<file path="config.mk">
export PLATFORM = asap7
export DESIGN_NAME = spi_slave_frame
export DESIGN_NICKNAME = d
export VERILOG_FILES = /design/src/rtl/spi_slave_frame.sv
export SDC_FILE = /design/constraint.sdc
export NUM_CORES = 1
export LEC_CHECK = 0
export ABC_CLOCK_PERIOD_IN_PS = 320
export BUFFER_PORTS_ARGS = -buffer_cell BUFx2_ASAP7_75t_R
export CORE_UTILIZATION = 54
export CORNER = TC
export CTS_BUF_LIST = BUFx2_ASAP7_75t_R BUFx4_ASAP7_75t_R BUFx8_ASAP7_75t_R
export CTS_CLUSTER_DIAMETER = 5
export DETAILED_ROUTE_END_ITERATION = 12
export PLACE_DENSITY = 0.88
export SYNTH_ARGS = -nofsm -noshare
export SYNTH_HDL_FRONTEND = slang
export SYNTH_SLANG_ARGS = --single-unit
</file>
<file path="constraint.sdc">
# times in ps, capacitances in fF
create_clock -name clk -period 320 [get_ports clk]
set_input_delay 32 -clock clk [delete_from_list [all_inputs] [get_ports clk]]
set_output_delay 32 -clock clk [all_outputs]
set_load 0.5 [all_outputs]
</file>
<file path="src/rtl/spi_slave_frame.sv">
`default_nettype none
// ============================================================================
// Module   : spi_slave_frame
// Brief    : SPI mode-0 slave, oversampled in clk domain; decodes a
//            cmd/addr/data frame and serves read data on MISO.
// Revision : 1.0 - initial release
// ============================================================================
module spi_slave_frame #(
    parameter int              CMD_W       = 8,
    parameter int              ADDR_W      = 24,
    parameter int              DATA_W      = 32,
    parameter logic [CMD_W-1:0] CMD_READ   = 8'h03,
    parameter int              SYNC_STAGES = 2
) (
    input  logic              clk,
    input  logic              rst,
    input  logic              CS,
    input  logic              SCLK,
    input  logic              MOSI,
    output logic              MISO,
    input  logic [DATA_W-1:0] rd_data,
    output logic [CMD_W-1:0]  cmd_out,
    output logic [ADDR_W-1:0] addr_out,
    output logic [DATA_W-1:0] wr_data,
    output logic              rd_req,
    output logic              frame_valid,
    output logic              frame_err
);

    localparam int         c_AC_MAX    = (ADDR_W > CMD_W) ? ADDR_W : CMD_W;
    localparam int         c_SH_W      = (DATA_W > c_AC_MAX) ? DATA_W : c_AC_MAX;
    localparam logic [6:0] c_CMD_LAST  = 7'(CMD_W - 1);
    localparam logic [6:0] c_ADDR_LAST = 7'(ADDR_W - 1);
    localparam logic [6:0] c_DATA_LAST = 7'(DATA_W - 1);

    typedef enum logic [2:0] {
        S_IDLE   = 3'd0,
        S_CMD    = 3'd1,
        S_ADDR   = 3'd2,
        S_RDLOAD = 3'd3,
        S_RDATA  = 3'd4,
        S_WDATA  = 3'd5,
        S_WAITCS = 3'd6
    } state_t;

    state_t                  r_state;
    logic [SYNC_STAGES-1:0]  r_cs_sync;
    logic [SYNC_STAGES-1:0]  r_sclk_sync;
    logic [SYNC_STAGES-1:0]  r_mosi_sync;
    logic                    r_cs_prev;
    logic                    r_sclk_prev;
    logic [6:0]              r_cnt;
    logic [c_SH_W-1:0]       r_shift;
    logic [DATA_W-1:0]       r_tx;
    logic                    r_rd_req_d;

    logic                    w_cs;
    logic                    w_sclk;
    logic                    w_mosi;
    logic                    w_rise;
    logic                    w_fall;
    logic                    w_cs_fall;
    logic                    w_cs_rise;
    logic [c_SH_W-1:0]       w_shift_next;
    logic [DATA_W-1:0]       w_tx_src;

    assign w_cs         = r_cs_sync[SYNC_STAGES-1];
    assign w_sclk       = r_sclk_sync[SYNC_STAGES-1];
    assign w_mosi       = r_mosi_sync[SYNC_STAGES-1];
    assign w_rise       = w_sclk & ~r_sclk_prev;
    assign w_fall       = ~w_sclk & r_sclk_prev;
    assign w_cs_fall    = ~w_cs & r_cs_prev;
    assign w_cs_rise    = w_cs & ~r_cs_prev;
    assign w_shift_next = {r_shift[c_SH_W-2:0], w_mosi};
    // A fast SCLK can put the first data fall on the same cycle rd_data is latched.
    assign w_tx_src     = (r_state == S_RDLOAD && r_rd_req_d) ? rd_data : r_tx;

    always_ff @(posedge clk or negedge rst) begin
        if (!rst) begin
            r_cs_sync   <= '1;
            r_sclk_sync <= '0;
            r_mosi_sync <= '0;
            r_cs_prev   <= 1'b1;
            r_sclk_prev <= 1'b0;
        end else begin
            r_cs_sync   <= {r_cs_sync[SYNC_STAGES-2:0], CS};
            r_sclk_sync <= {r_sclk_sync[SYNC_STAGES-2:0], SCLK};
            r_mosi_sync <= {r_mosi_sync[SYNC_STAGES-2:0], MOSI};
            r_cs_prev   <= w_cs;
            r_sclk_prev <= w_sclk;
        end
    end

    always_ff @(posedge clk or negedge rst) begin
        if (!rst) begin
            r_state     <= S_IDLE;
            r_cnt       <= '0;
            r_shift     <= '0;
            r_tx        <= '0;
            r_rd_req_d  <= 1'b0;
            cmd_out     <= '0;
            addr_out    <= '0;
            wr_data     <= '0;
            MISO        <= 1'b0;
            rd_req      <= 1'b0;
            frame_valid <= 1'b0;
            frame_err   <= 1'b0;
        end else begin
            rd_req      <= 1'b0;
            frame_valid <= 1'b0;
            frame_err   <= 1'b0;
            r_rd_req_d  <= rd_req;
            if (r_state == S_RDLOAD && r_rd_req_d) begin
                r_tx <= rd_data;
            end

            if (r_state != S_IDLE && r_state != S_WAITCS && w_cs_rise) begin
                frame_err <= 1'b1;
                MISO      <= 1'b0;
                r_state   <= S_IDLE;
            end else begin
                case (r_state)
                    S_IDLE: begin
                        MISO <= 1'b0;
                        if (w_cs_fall) begin
                            r_cnt   <= '0;
                            r_state <= S_CMD;
                        end
                    end
                    S_CMD: begin
                        if (w_rise) begin
                            r_shift <= w_shift_next;
                            if (r_cnt == c_CMD_LAST) begin
                                cmd_out <= w_shift_next[CMD_W-1:0];
                                r_cnt   <= '0;
                                r_state <= S_ADDR;
                            end else begin
                                r_cnt <= r_cnt + 7'd1;
                            end
                        end
                    end
                    S_ADDR: begin
                        if (w_rise) begin
                            r_shift <= w_shift_next;
                            if (r_cnt == c_ADDR_LAST) begin
                                addr_out <= w_shift_next[ADDR_W-1:0];
                                r_cnt    <= '0;
                                if (cmd_out == CMD_READ) begin
                                    rd_req  <= 1'b1;
                                    r_state <= S_RDLOAD;
                                end else begin
                                    r_state <= S_WDATA;
                                end
                            end else begin
                                r_cnt <= r_cnt + 7'd1;
                            end
                        end
                    end
                    S_RDLOAD: begin
                        if (w_fall) begin
                            MISO    <= w_tx_src[DATA_W-1];
                            r_state <= S_RDATA;
                        end
                    end
                    S_RDATA: begin
                        if (w_fall) begin
                            r_tx <= {r_tx[DATA_W-2:0], 1'b0};
                            MISO <= r_tx[DATA_W-2];
                        end
                        if (w_rise) begin
                            if (r_cnt == c_DATA_LAST) begin
                                frame_valid <= 1'b1;
                                MISO        <= 1'b0;
                                r_state     <= S_WAITCS;
                            end else begin
                                r_cnt <= r_cnt + 7'd1;
                            end
                        end
                    end
                    S_WDATA: begin
                        if (w_rise) begin
                            r_shift <= w_shift_next;
                            if (r_cnt == c_DATA_LAST) begin
                                wr_data     <= w_shift_next[DATA_W-1:0];
                                frame_valid <= 1'b1;
                                r_state     <= S_WAITCS;
                            end else begin
                                r_cnt <= r_cnt + 7'd1;
                            end
                        end
                    end
                    S_WAITCS: begin
                        MISO <= 1'b0;
                        if (w_cs) begin
                            r_state <= S_IDLE;
                        end
                    end
                    default: begin
                        MISO    <= 1'b0;
                        r_state <= S_IDLE;
                    end
                endcase
            end
        end
    end

endmodule
`default_nettype wire

</file>
==> results of run 1 <==
-- final cells by class --
cell class	instances	area (um2)	area share, %
flip-flops and latches	150	56.86	43.96
inverters	120	5.307	4.103
tie cells	150	6.561	5.073
clock buffers	20	3.426	2.649
well taps	102	2.974	2.300
clock inverters	12	1.371	1.060
repair buffers	178	13.81	10.68
multi-input cells	370	39.03	30.18
-- worst max-delay path by stage --
stage | from | endpoint | slack [ps] | cells past startpoint
2_1_floorplan | r_cnt[1] | addr_out[1] | 9 | 6
3_3_place_gp | r_cnt[2] | addr_out[6] | 22 | 6
3_5_place_dp | r_cnt[2] | addr_out[22] | 18 | 6
4_1_cts | r_cs_prev | r_tx[18] | 18 | 6
5_1_grt | r_cs_prev | r_tx[18] | 4 | 6
6_report | r_cnt[3] | wr_data[16] | 11 | 5
-- what timing repair did --
| item | CTS | global route |
|---|---|---|
| hold endpoints to repair | 65 | 5 |
| hold buffers | 42 | 5 |
| setup buffers | 0 | 0 |
-- flip-flops by register name, indices dropped and copies added, names as in the netlist --
signal and flops:
MISO 1, addr_out 24, cmd_out 8, frame_err 1, frame_valid 1, r_cnt 7
r_cs_prev 1, r_cs_sync 2, r_mosi_sync 2, r_rd_req_d 1, r_sclk_prev 1, r_sclk_sync 2
r_shift 31, r_state 3, r_tx 32, rd_req 1, wr_data 32
-- worst max-delay path, delay by kind of cell, from the launching register on --
kind,cells,cell delay (ps)
and+or+nand+nor,3,142
DFF,1,70
buffers and inverters,1,41
AOI/OAI and AO/OA,1,30
-- layer usage --
layer	track usage (%)	routed length (um)
M6	0	0
M4	2.662	182
M7	0	0
M3	20.38	1015
M5	2.945	70
M2	22.01	668
-- power by group through the flow --
stage          sequential [mW]  combinational, mW  clock, mW
5_1_grt                  0.627              0.389      0.470
2_1_floorplan            0.616              0.283          0
3_3_place_gp             0.628              0.352          0
6_report                 0.620              0.370      0.449
3_5_place_dp             0.629              0.357          0
4_1_cts                  0.619              0.366      0.451
-- placed cells by master (no fill, tap or decap), types with 3 or more instances in the layout --
cell type    synthesis  routed
AO21x1              37      37
AO211x2              4       4
TIEHIx1              1     150
AO32x1               5       5
INVx1              117     117
AND5x1               4       4
DFFASRHQNx1        150     150
BUFx3                8      20
OR5x1                4       4
NOR2x1              10      10
OR4x1                9       9
BUFx6f               2       7
AO22x1              32      32
OA211x2              4       4
AND3x1               7       7
AOI21x1             64      64
NAND2x1             42      42
OA21x2              40      40
BUFx8                0      19
INVx6                0       3
AND4x1              11      11
BUFx2               20     150
INVx3                1       5
AND2x2              73      73
OR2x2                3       3
-- cell families after synthesis --
kind of cell / synth area share (%)
AOI/OAI and AO/OA: 21.83
xor gates and xnor gates: 0.4624
buffers and inverters: 7.791
other: 0.04204
and+or+nand+nor: 15.22
DFF: 54.65
==> impl_results.md, run 1 <==
- Detailed Route Iter0 Violations: roughly 230
- Hold WC Path Type: input port to flop
- Clock power frac: ~31%
- Final min period: slightly above 300 ps
- Sequential power share: 43.1%
- Power density over the cells: approximately 11000 mW/mm2
- Yosys top cell area share: 54.65%
- Detailed Place HPWL: 1371 um
- Sw Ratio: between 30% and 40%
- Nets: 1024
- Overflow after GRT: 0
- Yosys top cell by area: DFFASRHQNx1
- Unique masters post-synth: between 40 and 50
- Final worst-path cycle share: 96.48%
- I/O pins: 105
- Actual slew at the worst max-slew pin: between 150 and 200 ps
- Synth Instances: about 670
- Combinational fraction of design power: around a quarter
- RSZ-0062 raised after global routing: no
- Share of cells above drive strength 1: roughly a third
- DR WL/cell: between 1.5 and 2 um
- # port buffers: about 100
- Clock skew: between 8 and 9 ps
- H-Tree Depth: 4
- RR Startpoint: r_cnt[3]
- Hold EP: r_tx[7]
- Worst-path fanout max: 14
- Post-route insts no fill: around 1100
- First-pass GRT wire length: around 3200 um
- Commonest register cell after synthesis: DFFASRHQNx1
- Die ar.: between 200 and 300 um2
- FF-to-FF path depth: 5
- Setup crit end kind: flop
- Fmax: around 3200 MHz
- CP Cell Sequence: OR4x1 -> NOR2x1 -> AND5x1 -> BUFx3 -> OA21x2
- CP arrival: ~370 ps
- Worst skew pair latency: just over 80 ps
- # DRC: 0
- Num rows: 51
- Slowest CP cell: DFFASRHQNx1
- Status: finished clean
- Req. time, crit path: roughly 380 ps
- Lkg Pwr: 98.57 nW
- N_diodes: 0
- Pre-CTS WS: 17.86 ps
- CTS Buf Count: 17
- Routed vias: around 7200
- Synthesis-to-finish area growth: 24.31%
- Final Max Slew Viols: 0
- Seq cells post-synth: 150
- Post-Syn Area: between 100 and 150 um2
- CORE AREA: between 150 and 200 um2
- Post-route core utilization: about two thirds
- Hold-critical path depth: 4
- Max-Cap Viols: 0
- Routed wire length: 1937 um
- Count leader, synth: DFFASRHQNx1
- Total clock sinks: 150
- CTS tree: done
- GRT Resource Usage Total: around 9.8%
- Synth area leaders: DFFASRHQNx1 55%, AOI21x1 7.2%, AND2x2 6.1%, INVx1 4.9%, AO22x1 4.0%
- Gpl congestion: about 0.58
- WHS: approximately 4.0 ps
- Clock tree root buffer cell: BUFx4
- Ys Warns: 1
- First-pass DRT Iterations: 4
- Worst VDD drop: 4.973 mV
- Min-delay src: rd_data[7]
- Vias per cell: 6.553
- P_int: ~0.9 mW
- Vias in the first global route: roughly 6700
- Post-route cell area: ~130 um2
- Crit Path Category: flop to flop
- Reg2Reg Setup Slack: about 11 ps
- Placed Instances: around 1000
- RR Endpoint: wr_data[16]
- Async set or reset register ratio after synthesis: 100.0%
- Switching power: about 0.53 mW
- Cts repair resizes: 0
- # fillers: around 900
- Top cells by count, synth: 150 x DFFASRHQNx1, 117 x INVx1, 73 x AND2x2
- Die Ht: 15.88 um
- Max incr delay on CP: between 60 and 70 ps
- Average cell area after synthesis: approximately 0.15 um2
- Worst Setup Start Kind: flop
- Pin count of the biggest net entering global routing: 54
- Total power: approximately 1.4 mW
- Final setup viols: 0
- Final hold vios: 0
- Setup TNS: 0 ps
- Final worst slack: roughly 11 ps
- CTS Buffer Depth: 2
- Routed Antenna Nets: 0
- Slew HR: between 50 and 60%
- Initial Util: a little over half
- Die width: around 16 um
- Clock Pin Slew Worst Setup and Hold Paths: approximately 18 ps
- Seq/Total Area, Yosys: between 50 and 60%
- Placed cell area: 121.1 um2
(Power assumes the default switching activity.)
==> run 2, diff against run 1 <==
Settings changed: ABC_CLOCK_PERIOD_IN_PS 320 to 363, CORE_UTILIZATION 54 to 60, PLACE_DENSITY 0.88 to 0.92.
Clock period 320 ps to 363 ps, I/O delays scaled along.
==> run 2 against run 1 <==
Fmax is 8.3% lower. Combinational power down 14%. Clock-buffer cell count rose by 1. Highest routed layer unchanged. Final cell count is 1.9% lower. Non-clock buffer count shrank 15. Largest power group unchanged. Critical path type unchanged. Global-route usage rose by 0.92 points. Total power decreased by 14%. First-iteration DRC count grew 21%. Utilization is 7.0 points higher.
==> impl_results.md, run 2 (synthesized netlist as in run 1, its figures left out) <==
- Status: finished clean
- Max incr delay on CP: 91 ps (+21 ps)
- CTS Buffer Depth: 2 (unchanged)
- Die ar.: 230.1 um2 (-8.8%)
- Hold EP: r_mosi_sync[0]
- # DRC: 0 (unchanged)
- Actual slew at the worst max-slew pin: 140.0 ps (-12.84 ps)
- Slew HR: 56.25% (+4.0 points)
- RR Endpoint: r_cnt[2]
- Initial Util: 61.18% (+6.5 points)
- CP bufs+invs: 1 (unchanged)
- First-pass GRT wire length: 3177 um (-0.35%)
- Setup TNS: 0 ps (unchanged)
- Pre-CTS WS: 33.42 ps (+15.56 ps)
- Placed cell area: 119.9 um2 (-1.0%)
- Total power: 1.240 mW (-14%)
- Hold-critical path depth: 4 (unchanged)
- Routed vias: 7258 (+0.51%)
- Gpl congestion: 0.5631 (-3.2%)
- Overflow after GRT: 0 (unchanged)
- Reg2Reg Setup Slack: 26 ps (+15 ps)
- Top flop regs: r_tx: 32 flops, wr_data: 32 flops, r_shift: 31 flops
- Total clock sinks: 150 (unchanged)
- Top Layer Used: M5
- Slowest CP cell: DFFASRHQNx1
- Crit Path Category: flop to flop
- Vias per cell: 6.714 (+2.5%)
- RR Startpoint: r_state[1]
- Vias in the first global route: 6654 (-0.66%)
- FF-to-FF path depth: 5 (unchanged)
- Placed Instances: 1006 (-1.7%)
- M4 WL post-DR: 222 um (+22%)
- Clock skew: 5.137 ps (-3.050 ps)
- Worst VDD drop: 3.284 mV (-34%)
- Worst Setup SP: r_state[1]
- Setup crit end kind: flop
- CP top delay family: flip-flops
- Power density over the cells: 9722 mW/mm2 (-13%)
- First-pass DRT Iterations: 4 (unchanged)
- Clock Pin Slew Worst Setup and Hold Paths: 17 ps (about the same)
- WHS: 9.016 ps (+4.996 ps)
- Clock tree root buffer cell: BUFx4
- Routed wire length: 1959 um (+1.1%)
- CP arrival: 395 ps (+27 ps)
- DR WL/cell: 1.812 um (+3.1%)
- Max-Cap Viols: 0 (unchanged)
- Routed Antenna Nets: 0 (unchanged)
- CTS Buf Count: 17 (unchanged)
- Synthesis-to-finish area growth: 22.55%
- Worst skew pair latency: 79 ps (-3 ps)
- CP Cell Sequence: INVx1 -> XNOR2x2 -> AO32x1 -> NAND2x1 -> AO22x1
- Lkg Pwr: 95.50 nW (-3.1%)
- Post-route core utilization: 74.97% (+7.0 points)
- Commonest non-fill, non-tap cells in the layout: 150 x DFFASRHQNx1, 150 x TIEHIx1, 148 x BUFx2, 117 x INVx1, 73 x AND2x2
- Final worst slack: 26.18 ps (+14.93 ps)
- CTS tree: done
- Die width: 15.17 um (-4.5%)
- # Post-CTS Setup Buffers: 0 (unchanged)
- Hold WC Path Type: input port to flop
- Die Ht: 15.17 um (-4.5%)
- H-Tree Depth: 4 (unchanged)
- Detailed Place HPWL: 1339 um (-2.4%)
- Final setup viols: 0 (unchanged)
- GRT Resource Usage Total: 10.70% (+0.92 points)
- Num rows: 48 (-5.9%)
- Final Max Slew Viols: 0 (unchanged)
- Pin count of the biggest net entering global routing: 65 (+20%)
- CORE AREA: 170.1 um2 (-11%)
- Worst-path fanout max: 10 (-4)
- Share of cells above drive strength 1: 33.71% (-0.99 points)
- I/O pins: 105 (unchanged)
- Min-delay src: MOSI
- Detailed Route Iter0 Violations: 283 (+21%)
- Req. time, crit path: 421 ps (+41 ps)
- M3 WL post-DR: 1044 um (+2.9%)
- Final min period: 336.8 ps (+28.07 ps)
- # fillers: 729 (-19%)
- Final worst-path cycle share: 92.79% (-3.7 points)
- Post-route insts no fill: 1081 (-1.9%)
- Cts repair resizes: 0 (unchanged)
- Nets: 1009 (-1.5%)
- N_diodes: 0 (unchanged)
- RSZ-0062 raised after global routing: no
- Post-route cell area: 127.5 um2 (-1.4%)
- # port buffers: 104 (unchanged)
- M2 WL: 612 um (-8.4%)
- Worst Setup Start Kind: flop
- Fmax: 2969 MHz (-8.3%)
- Final hold vios: 0 (unchanged)
-- run 2: routing by layer --
layer | vias to the layer above | global-route usage, %
M1 | 2663 | -
M2 | 3904 | 23.84
M3 | 588 | 22.62
M4 | 103 | 2.777
M5 | 0 | 3.250
M6 | 0 | 0
M7 | - | 0
-- run 2: area by class of cell --
class                      count  area (um2)  area share, %
sequential                   150       56.86          44.60
multi-input combinational    370       39.03          30.61
timing repair buffer         163       12.44          9.754
tie                          150       6.561          5.146
inverter                     120       5.307          4.162
clock buffer                  21       3.397          2.664
tap                           96       2.799          2.196
clock inverter                11       1.108         0.8691
-- run 2: worst max-delay path by stage --
| stage | to | slack [ps] | cells after the start |
|---|---|---|---|
| after detailed placement | addr_out[0] | 33 | 6 |
| after global routing | addr_out[14] | 19 | 6 |
| final | r_cnt[2] | 26 | 5 |
| after floorplan | addr_out[1] | 52 | 6 |
| after CTS | r_cnt[4] | 30 | 6 |
| after global placement | addr_out[23] | 38 | 6 |
-- run 2: tightest hold or removal path, cell delays in order --
cell and delay, ps:
BUFx2 15, BUFx2 17, BUFx2 17, BUFx2 17
-- run 2: timing repair --
item / 4_1_cts / 5_1_grt
endpoints found under the setup margin: 0 / 0
hold buffers: 43 / 0
hold endpoints to repair: 80 / 0
-- run 2: report_power, final --
part	total (mW)	leakage [nW]	internal, mW	switching, mW
combinational	0.317	66.6	0.147	0.170
sequential	0.550	23.3	0.444	0.106
clock	0.372	5.57	0.190	0.183
total	1.24	95.5	0.781	0.459
==> run 3, diff against run 2 <==
Settings changed: ABC_AREA set to 1, PLACE_DENSITY 0.92 to 0.91, SLEW_MARGIN set to 20.
==> run 3 against run 2 <==
Die area increased by 5.1%. Combinational power increased by 45%. Synthesized cell count increased by 14%. Total power increased by 9.2%. Flip-flop and latch count unchanged. Global-route usage decreased by 0.18 points. Register-to-register slack got worse by 3 ps. Final cell count increased by 12%. Via count increased by 4.2%. First-iteration DRC count decreased by 10%. Utilization increased by 1.8 points. Largest cell class unchanged.
==> impl_results.md, run 3 <==
- M3 WL post-DR: 1034 um (-0.96%)
- Setup TNS: 0 ps (unchanged)
- M4 WL post-DR: 229 um (+3.2%)
- Routed Antenna Nets: 0 (unchanged)
- Slew HR: 41.33% (-15 points)
- Cts repair resizes: 0 (unchanged)
- Worst VDD drop: 4.658 mV (+42%)
- Worst skew pair latency: 79 ps (about the same)
- Routed wire length: 2012 um (+2.7%)
- Setup crit end kind: flop
- Hold WC Path Type: input port to asynchronous set/reset pin
- RR Startpoint: r_cnt[2]
- CP Cell Sequence: INVx1 -> NAND3x1 -> NOR2x1 -> NAND2x2 -> NOR2x2 -> BUFx6f -> NOR2x1 -> AO21x1
- Final worst-path cycle share: 93.63% (+0.84 points)
- Vias per cell: 6.246 (-7.0%)
- CP arrival: 400 ps (+4 ps)
- # DRC: 0 (unchanged)
- Async set or reset register ratio after synthesis: 100.0% (unchanged)
- Clock skew: 5.280 ps (+0.1439 ps)
- H-Tree Depth: 4 (unchanged)
- Most common cell after layout, fill and taps aside: BUFx2
- Final hold vios: 0 (unchanged)
- FF+latch area: 56.86 um2 (unchanged)
- Placed Instances: 1103 (+9.6%)
- Lkg Pwr: 100.9 nW (+5.6%)
- # Post-CTS Setup Buffers: 0 (unchanged)
- # port buffers: 104 (unchanged)
- Actual slew at the worst max-slew pin: 187.8 ps (+47.76 ps)
- Overflow after GRT: 0 (unchanged)
- Status: finished clean
- CORE AREA: 178.6 um2 (+5.0%)
- Final worst slack: 23.13 ps (-3.055 ps)
- GRT Resource Usage Total: 10.52% (-0.18 points)
- RSZ-0062 raised after global routing: no
- Die ar.: 241.8 um2 (+5.1%)
- Synth Instances: 765 (+14%)
- CTS Buf Count: 17 (unchanged)
- Nets: 1137 (+13%)
- Pin count of the biggest net entering global routing: 66 (+1.5%)
- Max incr delay on CP: 72 ps (-20 ps)
- Seq cells post-synth: 150 (unchanged)
- Total power: 1.354 mW (+9.2%)
- Ys Warns: 1 (unchanged)
- Final Max Slew Viols: 0 (unchanged)
- First-pass DRT Iterations: 4 (unchanged)
- Clock Pin Slew Worst Setup and Hold Paths: 19 ps (+2 ps)
- M2 WL: 701 um (+15%)
- Initial Util: 61.68% (+0.50 points)
- Die width: 15.55 um (+2.5%)
- Req. time, crit path: 423 ps (about the same)
- CP bufs+invs: 2 (+1)
- N_diodes: 0 (unchanged)
- Detailed Route Iter0 Violations: 254 (-10%)
- # fillers: 830 (+14%)
- Crit Path Category: flop to flop
- First-pass GRT wire length: 3349 um (+5.4%)
- Gpl congestion: 0.5408 (-4.0%)
- Yosys top cell area share: 51.61% (-3.0 points)
- Post-route insts no fill: 1211 (+12%)
- Crit-path most repeated cell: NOR2x1
- Share of cells above drive strength 1: 25.88% (-7.8 points)
- CTS Buffer Depth: 2 (unchanged)
- Average cell area after synthesis: 0.1440 um2 (-6.7%)
- Num rows: 49 (+2.1%)
- Worst-path fanout max: 40 (+30)
- Post-route core utilization: 76.73% (+1.8 points)
- Yosys top cell by area: DFFASRHQNx1
- Synth area leaders: DFFASRHQNx1 52%, NAND2x1 7.0%, NOR2x1 6.6%, INVx1 6.2%, OAI21x1 5.8%
- Pre-CTS WS: 27.68 ps (-5.743 ps)
- Post-Syn Area: 110.2 um2 (+5.9%)
- RR Endpoint: wr_data[14]
- Area of the multi-input gates: 42.68 um2 (+9.3%)
- DR WL/cell: 1.661 um (-8.3%)
- Vias in the first global route: 7008 (+5.3%)
- Commonest non-fill, non-tap cells in the layout: 179 x BUFx2, 155 x INVx1, 150 x DFFASRHQNx1, 150 x TIEHIx1, 88 x NAND2x1
- CTS tree: done
- FF-to-FF path depth: 8 (+3)
- Count leader, synth: INVx1
- Synthesis-to-finish area growth: 24.39%
- I/O pins: 105 (unchanged)
- Commonest register cell after synthesis: DFFASRHQNx1
- CP top delay family: simple AND/OR/NAND/NOR gates
- Final setup viols: 0 (unchanged)
- Top cells by count, synth: 156 x INVx1, 150 x DFFASRHQNx1, 88 x NAND2x1
- Seq/Total Area, Yosys: 51.61% (-3.0 points)
- Top flop regs: r_tx: 32 flops, wr_data: 32 flops, r_shift: 31 flops
- Final min period: 339.9 ps (+3.055 ps)
- Power density over the cells: 9878 mW/mm2 (+1.6%)
- Routed vias: 7564 (+4.2%)
- Max-Cap Viols: 0 (unchanged)
- Total clock sinks: 150 (unchanged)
- Die Ht: 15.55 um (+2.5%)
- Unique masters post-synth: 28 (-32%)
- Fmax: 2942 MHz (-0.90%)
- Slowest CP cell: DFFASRHQNx1
- Clock tree root buffer cell: BUFx4
- Detailed Place HPWL: 1379 um (+3.0%)
- Reg2Reg Setup Slack: 23 ps (-3 ps)
- Worst Setup Start Kind: flop
-- run 3: final cells by class --
class	count	share of cell area, %
clock inverters	14	1.511
tie cells	150	4.788
multi-input cells	417	31.14
inverters	162	5.267
clock buffers	18	2.245
repair buffers	202	11.47
flip-flops and latches	150	41.49
well taps	98	2.085
-- run 3: worst min-delay path: cells and delay by family --
family,cells,cell delay [ps]
buf+inv,4,73
-- run 3: timing repair --
item | 4_1_cts | 5_1_grt
endpoints found under the hold margin | 77 | 1
endpoints found under the setup margin | 0 | 0
hold buffers | 75 | 1
-- run 3: cells by family after synthesis --
logic type / count (synthesis) / synth area share, %
simple gates: 246 / 21.24
flops: 150 / 51.61
other cells: 1 / 0.03970
compound gates: 167 / 16.91
xor+xnor: 4 / 0.5823
buf+inv: 197 / 9.608
-- run 3: power breakdown --
| part | switching, mW | internal [mW] | total [mW] |
|---|---|---|---|
| clock network | 0.206 | 0.186 | 0.392 |
| registers | 0.0621 | 0.440 | 0.502 |
| logic | 0.290 | 0.170 | 0.460 |
-- run 3: per-stage QoR --
stage                     hold WS, ps  cell area (um2)
after floorplan                 9.632            116.7
after global placement          41.95            126.4
after detailed placement        41.93            126.4
after CTS                       2.023            137.0
after global routing            2.398            137.0
final                           6.152            137.0
-- run 3: routing by layer --
metal / vias up / GRT usage [%] / share of wire (%)
M2: 4110 / 24.30 / 35
M4: 58 / 3.605 / 11
M3: 512 / 21.41 / 51
M6: 0 / 0 / 0
M1: 2884 / - / -
M7: - / 0 / 0
M5: 0 / 2.351 / 2.3
-- run 3: worst max-delay path by stage --
stage               startpoint           to  slack (ps)  cells past startpoint
finish                r_cnt[2]  wr_data[14]          23                      8
global route        r_state[2]     r_tx[19]          15                      7
CTS                 r_state[2]     r_tx[19]          31                      7
detailed placement  r_state[2]     r_tx[19]          28                      7
global placement    r_state[2]     r_tx[14]          39                      7
floorplan             r_cnt[0]   wr_data[4]          66                      8
